--- src/rtl/clk_time_set_ctrl.sv ---
// Sequencer that range-checks an hh:mm:ss set request and writes it into the
// real-clock core as three load strobes (hours, minutes, seconds) under hold.
module clk_time_set_ctrl #(
    parameter int DW       = 6,
    parameter int LOAD_GAP = 2,
    parameter int HR_MAX   = 23
) (
    input  logic          clk,
    input  logic          reset,
    input  logic          set_req,
    input  logic [DW-1:0] set_hh,
    input  logic [DW-1:0] set_mm,
    input  logic [DW-1:0] set_ss,
    output logic          set_ack,
    output logic          busy,
    output logic          done,
    output logic          err,
    output logic          hold,
    output logic          load,
    output logic [1:0]    addrs,
    output logic [DW-1:0] data_out
);

    localparam int            MS_MAX = 59;
    localparam logic [DW-1:0] HR_LIM = HR_MAX[DW-1:0];
    localparam logic [DW-1:0] MS_LIM = MS_MAX[DW-1:0];
    localparam logic [3:0]    GAP_V  = LOAD_GAP[3:0];

    typedef enum logic [3:0] {
        S_IDLE,
        S_CHECK,
        S_ERR,
        S_WR_HR,
        S_GAP1,
        S_WR_MIN,
        S_GAP2,
        S_WR_SEC,
        S_DONE
    } state_t;

    state_t        state_q, state_d;
    logic [DW-1:0] hh_q, hh_d, mm_q, mm_d, ss_q, ss_d;
    logic [3:0]    cnt_q, cnt_d;
    logic [1:0]    addr_q, addr_d;
    logic [DW-1:0] data_q, data_d;

    always_ff @(posedge clk or negedge reset) begin
        if (!reset) begin
            state_q <= S_IDLE;
            hh_q    <= '0;
            mm_q    <= '0;
            ss_q    <= '0;
            cnt_q   <= '0;
            addr_q  <= '0;
            data_q  <= '0;
        end else begin
            state_q <= state_d;
            hh_q    <= hh_d;
            mm_q    <= mm_d;
            ss_q    <= ss_d;
            cnt_q   <= cnt_d;
            addr_q  <= addr_d;
            data_q  <= data_d;
        end
    end

    always_comb begin
        state_d = state_q;
        hh_d    = hh_q;
        mm_d    = mm_q;
        ss_d    = ss_q;
        cnt_d   = cnt_q;
        addr_d  = addr_q;
        data_d  = data_q;
        set_ack = 1'b0;
        err     = 1'b0;
        done    = 1'b0;
        load    = 1'b0;
        case (state_q)
            S_IDLE: begin
                if (set_req) begin
                    hh_d    = set_hh;
                    mm_d    = set_mm;
                    ss_d    = set_ss;
                    set_ack = 1'b1;
                    state_d = S_CHECK;
                end
            end
            S_CHECK: begin
                if (hh_q <= HR_LIM && mm_q <= MS_LIM && ss_q <= MS_LIM)
                    state_d = S_WR_HR;
                else
                    state_d = S_ERR;
            end
            S_ERR: begin
                err     = 1'b1;
                state_d = S_IDLE;
            end
            S_WR_HR: begin
                load   = 1'b1;
                addr_d = 2'b10;
                data_d = hh_q;
                if (LOAD_GAP == 0) begin
                    state_d = S_WR_MIN;
                end else begin
                    state_d = S_GAP1;
                    cnt_d   = GAP_V;
                end
            end
            S_GAP1: begin
                cnt_d = cnt_q - 4'd1;
                if (cnt_q <= 4'd1) state_d = S_WR_MIN;
            end
            S_WR_MIN: begin
                load   = 1'b1;
                addr_d = 2'b01;
                data_d = mm_q;
                if (LOAD_GAP == 0) begin
                    state_d = S_WR_SEC;
                end else begin
                    state_d = S_GAP2;
                    cnt_d   = GAP_V;
                end
            end
            S_GAP2: begin
                cnt_d = cnt_q - 4'd1;
                if (cnt_q <= 4'd1) state_d = S_WR_SEC;
            end
            S_WR_SEC: begin
                load    = 1'b1;
                addr_d  = 2'b00;
                data_d  = ss_q;
                state_d = S_DONE;
            end
            S_DONE: begin
                done    = 1'b1;
                state_d = S_IDLE;
            end
            default: state_d = S_IDLE;
        endcase
    end

    // Bus shows the new value during a write and the last written value otherwise.
    assign addrs    = addr_d;
    assign data_out = data_d;
    assign busy     = (state_q != S_IDLE);
    assign hold     = (state_q != S_IDLE) && (state_q != S_CHECK) && (state_q != S_ERR);

endmodule

--- config.mk ---
export PLATFORM = ihp-sg13g2
export DESIGN_NAME = clk_time_set_ctrl
export DESIGN_NICKNAME = d
export VERILOG_FILES = /design/src/rtl/clk_time_set_ctrl.sv
export SDC_FILE = /design/constraint.sdc
export NUM_CORES = 1
export LEC_CHECK = 0
export ABC_AREA = 0
export BUFFER_PORTS_ARGS = -buffer_cell sg13g2_buf_2
export CAP_MARGIN = 40
export CORE_MARGIN = 20
export CORE_UTILIZATION = 39
export DETAILED_ROUTE_END_ITERATION = 16
export HOLD_SLACK_MARGIN = 0.03
export PLACE_DENSITY_LB_ADDON = 0.05
export REMOVE_ABC_BUFFERS = 1
export SKIP_LAST_GASP = 1
export SLEW_MARGIN = 20
export SYNTH_ARGS = -nofsm -noshare
export SYNTH_HDL_FRONTEND = slang
export SYNTH_SLANG_ARGS = --single-unit
export TNS_END_PERCENT = 1
--- constraint.sdc ---
create_clock -name clk -period 1.1 [get_ports clk]
set_input_delay 0.165 -clock clk [delete_from_list [all_inputs] [get_ports clk]]
set_output_delay 0.165 -clock clk [all_outputs]
set_load 0.01 [all_outputs]
==> results of run 1 <==
-- layout make-up --
cell class | instances | share of cell area
Clock buffer | 9 | 0.0354
Inverter | 8 | 0.0128
Clock inverter | 6 | 0.00885
Timing Repair Buffer | 65 | 0.162
Sequential cell | 34 | 0.453
Multi-Input combinational cell | 101 | 0.328
-- repair_timing --
action | in CTS | in global routing
hold buffers | 0 | 0
endpoints found under the hold margin | 0 | 0
setup endpoints to repair | 11 | 23
setup buffers | 8 | 3
resized for setup | 8 | 5
pin swaps | 4 | 3
-- state kept, by name, indices dropped and copies added, names as in the netlist --
| name | count |
|---|---|
| ss_q | 6 |
| state_q | 4 |
| data_q | 6 |
| mm_q | 6 |
| addr_q | 2 |
| cnt_q | 4 |
| hh_q | 6 |
-- per-layer routing --
metal	track usage	part of all wire	vias up
Metal5	0	0	-
Metal4	0	0.015	0
Metal3	0.0927	0.48	27
Metal2	0.133	0.51	623
Metal1	-	-	704
-- cell families (layout without fill, tap and decap cells) --
group,count (synthesis),count (layout),share of synthesized area
AO/OA/AOI/OAI,35,35,0.112
XOR/XNOR,1,1,0.00472
buffers and inverters,19,88,0.0701
flip-flops,34,34,0.541
multiplexers,25,25,0.153
AND/OR/NAND/NOR,40,40,0.120
-- power by group --
part           total [mW]  switching (mW)  internal (mW)
combinational        2.08           0.977           1.10
clock               0.623           0.308          0.316
sequential           2.81           0.278           2.53
total                5.51            1.56           3.95
-- cell usage after synthesis --
master,number,area (µm²)
dfrbpq_1,34,1670
nand3b_1,2,25.4
buf_8,3,70.8
nor2b_1,3,27.2
nand2_1,6,43.5
or2_1,1,9.07
nand2_2,1,10.9
mux2_2,9,180
and2_1,8,72.6
a21oi_1,5,45.4
nor3_1,3,27.2
or2_2,1,10.9
o21ai_1,15,136
nand4_1,3,32.7
xor2_1,1,14.5
nand2b_1,3,27.2
buf_1,4,29.0
nor3_2,1,16.3
buf_16,1,45.4
a22oi_1,15,163
buf_2,3,27.2
mux2_1,16,290
nor4_1,2,21.8
nor2_1,6,43.5
inv_1,8,43.5
-- per-stage QoR --
step | area (µm²) | worst slack [ps] | std cells | utilization
detailed placement | 3410 | 20.6 | 197 | 0.464
global route | 3690 | -166 | 223 | 0.502
finish | 3690 | -84.6 | 223 | 0.502
floorplan | 2910 | -72.0 | 143 | -
global placement | 3410 | 27.5 | 197 | 0.464
CTS | 3650 | -100 | 220 | 0.497
-- final timing paths --
path	startpoint	to	slack [ps]	cells past startpoint
worst max-delay path	state_q[1]	data_out[1]	-80	5
worst min-delay path	set_mm[3]	mm_q[3]	130	2
worst max register to register	state_q[0]	cnt_q[3]	-50	7
worst min register to register	addr_q[1]	addr_q[1]	290	2
max in group asynchronous	reset	state_q[2]	600	2
min in group asynchronous	reset	ss_q[5]	180	1
==> out/metrics.cfg, run 1 <==
[outcome]
violations=negative setup slack
outcome=finished, violations left

[timing]
grt_setup_unrepaired=yes
finalSetupViolCount=13
worstMarginPinSlew_ps=253
drv_slew=0
fin_crit_ps=1180
period_share=1.08
setup_ws_ps=-84.6
fmax_ghz=0.844
hold_ws_ps=126
tns_ps=-643
hold_viol=0
finClkSkew_ps=3.93
drv_fanout=0
max-slew-margin-rel=0.899

[grt]
grt_usage=0.0553
grt_pass1_vias=1491
grt_remaining_overflow=0
antenna_found_initial=0
grt_pass1_wl_um=9710
grt_max_degree=9

[synth]
ys_seq_area_frac=0.541
synth_seq_cells=34
syn-cell-area_um2=3080
syn_inst=154
ys_warn_count=1
synth_cell_types=25
syn_avg_cell_area_um2=20.0

[route]
num_vias=1354
wl_per_cell_um=27.8
drc_errors=0
antenna_left=0
avgViaCountPerCell=6.07
metal2_length_um=3160
first_pass_iters=4
wl_metal3_um=2960
dr_wl_metal4_um=92
drt_iter0_drc=57
routed_wl_um=6210

[finish]
diodes=0
register_area_um2=1670
fillCellCount=424
multiInputGateArea_um2=1210
drive_above_1_share=0.336
syn_to_final_growth_pct=19.9
layout_commonest_cell=buf_2
nNetsFinal=240
final_cell_mix=buf_2 (39), dfrbpq_1 (30), buf_1 (21)

[cts]
clk_latency_ps=230
cts_inserted_buffers=9
ctsHtreeMaxLevel=3
clock_sinks=34
clk_path_buf_depth=2
cts-root-buf=buf_4
cts_tree=done
cts.reportedPaths.clkPinSlew_ps=40

[die]
start_util=0.419
std_cell_rows=22
die_w_um=129
taps=0
die_h_um=129
die-area_um2=16600
ios=35
core_um2=7340

[placed_design]
gp_congestion=0.500
place_hpwl_um=4620
numPortBuffers=34

[worst_setup_path]
critPathBufInv=2
start_kind=flip-flop
cp_slowest_cell=dfrbpq_2
max_stage_delay_ps=240
end_kind=output pin
cpLargestDelayFamily=buffers and inverters
cp.required_ps=940
crit_chain=buf_4 -> mux2_1 -> a22oi_1 -> o21ai_1 -> buf_2
critical_path_class=flip-flop to output pin
crit_arrival_ps=1020
path_max_fanout=7

[power_and_ir_drop]
leakage_nw=251
vdd_drop_max_uv=10700
powerDensity_nw_per_um2=1490
power.total_mw=5.51

[flow_run]
drv_cap=0

[hold_path]
hold_path.class=input port to flip-flop

(Power assumes the default switching activity.)
==> run 2: changes to the inputs <==
- ABC_CLOCK_PERIOD_IN_PS: not set -> 1100
- PLACE_DENSITY_LB_ADDON: 0.05 -> 0.15
==> run 2 against run 1 <==
The run still ends with negative setup slack unresolved; total power fell by 0.89%; combinational power about the same; hold slack better by 2.7 ps; first-iteration DRC count grew 26%; core utilization fell by 0.20 points; worst setup slack improved by 15 ps.
==> out/metrics.cfg, run 2 (synthesis results as in run 1) <==
[timing]
finClkSkew_ps=5.79  ; +1.86 ps
drv_fanout=0  ; unchanged
grt_setup_unrepaired=yes
setup_ws_ps=-69.2  ; +15.5 ps
period_share=1.06  ; -0.0141
worstMarginPinSlew_ps=242  ; -11.5 ps
fmax_ghz=0.855  ; +1.3%
max-slew-margin-rel=0.904  ; +0.00457
drv_slew=0  ; unchanged
finalSetupViolCount=9  ; -4
hold_viol=0  ; unchanged
fin_crit_ps=1170  ; -15.5 ps
hold_ws_ps=129  ; +2.70 ps
tns_ps=-460  ; +183 ps

[outcome]
violations=negative setup slack
outcome=finished, violations left

[finish]
layout_commonest_cell=buf_2
diodes=0  ; unchanged
syn_to_final_growth_pct=19.4
fin_util=0.500  ; -0.00198
fillCellCount=422  ; -0.47%
nNetsFinal=238  ; -0.83%
stdcell_area_um2=3680  ; -0.39%
register_area_um2=1670  ; -0.11%
drive_above_1_share=0.321  ; -0.0151
fin_cells=221  ; -0.90%
multiInputGateArea_um2=1210  ; -0.30%
final_cell_mix=buf_2 (37), dfrbpq_1 (31), buf_1 (21)

[die]
std_cell_rows=22  ; unchanged
start_util=0.419  ; unchanged
die-area_um2=16600  ; unchanged
die_w_um=129  ; unchanged
die_h_um=129  ; unchanged
ios=35  ; unchanged
taps=0  ; unchanged
core_um2=7340  ; unchanged

[route]
first_pass_iters=4  ; unchanged
antenna_left=0  ; unchanged
num_vias=1340  ; -1.0%
drt_iter0_drc=72  ; +26%
routed_wl_um=5980  ; -3.6%
avgViaCountPerCell=6.06  ; -0.14%
wl_per_cell_um=27.1  ; -2.7%
drc_errors=0  ; unchanged

[cts]
clk_latency_ps=230  ; about the same
cts_tree=done
cts-root-buf=buf_4
cts-hold-fix-buffers=0  ; unchanged
cts_inserted_buffers=9  ; unchanged
clk_path_buf_depth=2  ; unchanged
clock_sinks=34  ; unchanged
ctsHtreeMaxLevel=3  ; unchanged
cts.reportedPaths.clkPinSlew_ps=40  ; about the same

[placed_design]
place_hpwl_um=4590  ; -0.49%
gp_congestion=0.496  ; -0.68%
dp_slack_ps=-5.27  ; -25.8 ps
placed_cells=197  ; unchanged
numPortBuffers=34  ; unchanged
dpl_cell_area_um2=3400  ; -0.21%

[grt]
grt_remaining_overflow=0  ; unchanged
grt_max_degree=9  ; unchanged
grt_pass1_wl_um=9390  ; -3.3%
antenna_found_initial=0  ; unchanged
grt_usage=0.0533  ; -0.00194
grt_pass1_vias=1459  ; -2.1%

[power_and_ir_drop]
leakage_nw=253  ; +0.60%
vdd_drop_max_uv=11400  ; +7.1%
powerDensity_nw_per_um2=1490  ; -0.50%
power.total_mw=5.47  ; -0.89%

[flow_run]
drv_cap=0  ; unchanged

[hold_path]
hold_path.class=input port to flip-flop

[worst_setup_path]
cp.required_ps=940  ; about the same
start_kind=flip-flop
crit_chain=buf_8 -> nor2b_2 -> buf_2 -> a22oi_1 -> o21ai_1 -> buf_2
path_max_fanout=6  ; -1
critical_path_class=flip-flop to output pin
max_stage_delay_ps=200  ; -40 ps
crit_top_cell=buf_2
cp_slowest_cell=dfrbpq_2
crit_arrival_ps=1000  ; -20 ps
end_kind=output pin

-- run 2: area by class of cell --
class,count,share of cell area
Clock buffer,9,0.0355
Multi-Input combinational cell,101,0.328
Clock inverter,6,0.00888
Sequential cell,34,0.455
Inverter,8,0.0128
Timing Repair Buffer,63,0.160
-- run 2: critical path, delay by kind of cell (launching register included) --
family	cells	cell delay, ps
AND/OR/NAND/NOR	1	60
flip-flops	1	200
buffers and inverters	3	300
AO/OA/AOI/OAI	2	220
-- run 2: metal layers --
metal / routed length (µm) / global-route usage
Metal3: 2750 / 0.0881
Metal2: 3170 / 0.130
Metal4: 65 / 0
Metal5: 0 / 0
-- run 2: timing repair --
item,in CTS,in global routing
setup endpoints to repair,12,25
gates resized for setup,14,0
setup buffers,9,0
pin swaps,6,1
-- run 2: path summary, 6_finish.rpt --
| check | from | end | slack [ps] | cells past startpoint |
|---|---|---|---|---|
| min in group asynchronous | reset | hh_q[1] | 170 | 1 |
| worst min-delay path | set_mm[2] | mm_q[2] | 130 | 2 |
| max in group asynchronous | reset | ss_q[0] | 610 | 2 |
| worst max-delay path | state_q[3] | data_out[3] | -70 | 6 |
| worst min register to register | addr_q[1] | addr_q[1] | 300 | 2 |
| worst max register to register | state_q[2] | ss_q[2] | 0 | 6 |
-- run 2: power by group --
part | internal (mW) | switching (mW)
Sequential | 2.53 | 0.264
Combinational | 1.09 | 0.961
Clock | 0.316 | 0.306
Total | 3.93 | 1.53
==> run 3: changes to the inputs <==
- CORE_ASPECT_RATIO: not set -> 0.6
==> run 3 against run 2 <==
The run still ends with negative setup slack unresolved; register-to-register slack worse by 40 ps; sequential share of layout area is 0.70 points lower; sequential cell count unchanged; combinational power grew 7%; sequential power is essentially flat; count of clock-buffer cells in the layout unchanged; largest cell class unchanged; global-route usage increased by 0.056 points; non-clock buffer count increased by 11; via count rose by 2.9%; final area increased by 1.7%; hold slack worse by 2.3 ps; largest power group unchanged; worst setup slack worse by 19 ps.
==> out/metrics.cfg, run 3 (synthesis results as in run 1) <==
[worst_setup_path]
path_max_fanout=6  ; unchanged
end_kind=output pin
cp.required_ps=940  ; about the same
critical_path_class=flip-flop to output pin
crit_arrival_ps=1020  ; +20 ps
start_kind=flip-flop

[route]
avgViaCountPerCell=5.94  ; -2.0%
wl_per_cell_um=27.3  ; +0.74%
drt_iter0_drc=71  ; -1.4%
drc_errors=0  ; unchanged
antenna_left=0  ; unchanged
num_vias=1379  ; +2.9%
routed_wl_um=6330  ; +5.7%
first_pass_iters=4  ; unchanged

[grt]
grt_usage=0.0539  ; +0.000557
grt_pass1_wl_um=10000  ; +6.6%
grt_remaining_overflow=0  ; unchanged
grt_max_degree=9  ; unchanged
antenna_found_initial=0  ; unchanged
grt_pass1_vias=1512  ; +3.6%

[cts]
cts.reportedPaths.clkPinSlew_ps=50  ; about the same
clock_sinks=34  ; unchanged
clk_path_buf_depth=2  ; unchanged
cts_tree=done
cts-root-buf=buf_4
ctsHtreeMaxLevel=3  ; unchanged
cts_inserted_buffers=9  ; unchanged
clk_latency_ps=230  ; about the same

[die]
die_h_um=109  ; -16%
die_w_um=155  ; +20%
core_um2=7340  ; about the same
ios=35  ; unchanged
die-area_um2=16800  ; +1.4%
std_cell_rows=17  ; -23%
start_util=0.419  ; about the same
taps=0  ; unchanged

[placed_design]
dp_slack_ps=3.22  ; +8.49 ps
gp_congestion=0.496  ; about the same
placed_cells=201  ; +2.0%
place_hpwl_um=4810  ; +4.8%
numPortBuffers=34  ; unchanged

[power_and_ir_drop]
switchingPower_mw=1.62  ; +5.9%
vdd_drop_max_uv=23000  ; +100%
p_sw_frac=0.288  ; +0.00766
combPwrFrac=0.389  ; +0.014
powerDensity_nw_per_um2=1510  ; +1.4%
p_int_mw=4.01  ; +2.0%
seqPwrFrac=0.501  ; -0.010
leakage_nw=248  ; -1.9%
power.share.clock=0.110  ; -0.004

[timing]
setup_ws_ps=-88.2  ; -19.0 ps
finClkSkew_ps=9.60  ; +3.81 ps
fmax_ghz=0.842  ; -1.6%
fin_crit_ps=1190  ; +19.0 ps
finalSetupViolCount=27  ; +18
period_share=1.08  ; +0.0173
hold_viol=0  ; unchanged
worstMarginPinSlew_ps=232  ; -9.99 ps
grt_setup_unrepaired=yes
max-slew-margin-rel=0.908  ; +0.00398
drv_fanout=0  ; unchanged
drv_slew=0  ; unchanged

[finish]
final_cell_mix=buf_2 (38), buf_1 (33), dfrbpq_1 (30)
layout_commonest_cell=buf_2
diodes=0  ; unchanged
fillCellCount=422  ; unchanged
syn_to_final_growth_pct=21.4
fin_cells=232  ; +5.0%
drive_above_1_share=0.306  ; -0.0152
nNetsFinal=249  ; +4.6%

[hold_path]
hold_path.class=input port to flip-flop

[flow_run]
drv_cap=0  ; unchanged

[outcome]
outcome=finished, violations left
violations=negative setup slack

-- run 3: cell count changes in the layout (fill, tap and decap cells not counted) --
cell / change
buf_1: +12
dfrbpq_2: +1
inv_1: +1
buf_4: -1
buf_8: -1
nor2b_1: -1
nor2b_2: +1
dfrbpq_1: -1
buf_2: +1
inv_2: -1
-- run 3: final timing paths --
path / start / end / slack [ps] / cells after the start
max: state_q[3] / data_out[4] / -90 / 6
min: set_hh[4] / hh_q[4] / 130 / 2
max reg2reg: state_q[3] / ss_q[0] / -40 / 6
min reg2reg: addr_q[1] / addr_q[1] / 300 / 2
max in group asynchronous: reset / mm_q[0] / 640 / 2
min in group asynchronous: reset / state_q[3] / 160 / 1
-- run 3: metrics by stage --
step	hold slack [ps]	setup TNS (ps)	total power [mW]	cell area, µm²	util
4_1_cts	112	-1100	5.63	3730	0.509
6_report	126	-1030	5.63	3740	0.509
3_5_place_dp	285	0	4.77	3400	0.463
5_1_grt	107	-3100	5.99	3740	0.509
3_3_place_gp	276	0	4.70	3400	0.463
2_1_floorplan	262	-1060	3.98	2910	-
-- run 3: final cells by class --
type | instances | area (µm²) | share of cell area
inverters | 8 | 45.4 | 0.0121
flip-flops and latches | 34 | 1670 | 0.448
clock inverters | 6 | 32.7 | 0.00874
repair buffers | 74 | 646 | 0.173
multi-input cells | 101 | 1210 | 0.324
clock buffers | 9 | 131 | 0.0350
-- run 3: per-layer routing --
metal | wire length [µm] | share of wire | global-route usage
Metal2 | 3240 | 0.51 | 0.128
Metal5 | 1 | 0.00016 | 0
Metal3 | 3020 | 0.48 | 0.0918
Metal4 | 65 | 0.010 | 0
-- run 3: power groups by stage --
stage	clock, mW	sequential (mW)	combinational (mW)
2_1_floorplan	0	2.79	1.19
3_3_place_gp	0	2.82	1.88
3_5_place_dp	0	2.84	1.93
4_1_cts	0.638	2.82	2.18
5_1_grt	0.689	2.88	2.41
6_report	0.618	2.82	2.19
-- run 3: timing repair --
| action | 4_1_cts | 5_1_grt |
|---|---|---|
| resized for setup | 16 | 1 |
| setup buffers | 16 | 1 |
| pin swaps | 11 | 6 |
| hold buffers | 0 | 0 |
| endpoints found under the setup margin | 12 | 31 |
| hold endpoints to repair | 0 | 0 |
-- run 3: critical path, stage by stage (launching register included) --
cell and delay, ps:
dfrbpq_2 210, buf_1 90, inv_2 50, nand2_2 120, a22oi_1 110, o21ai_1 100, buf_2 110
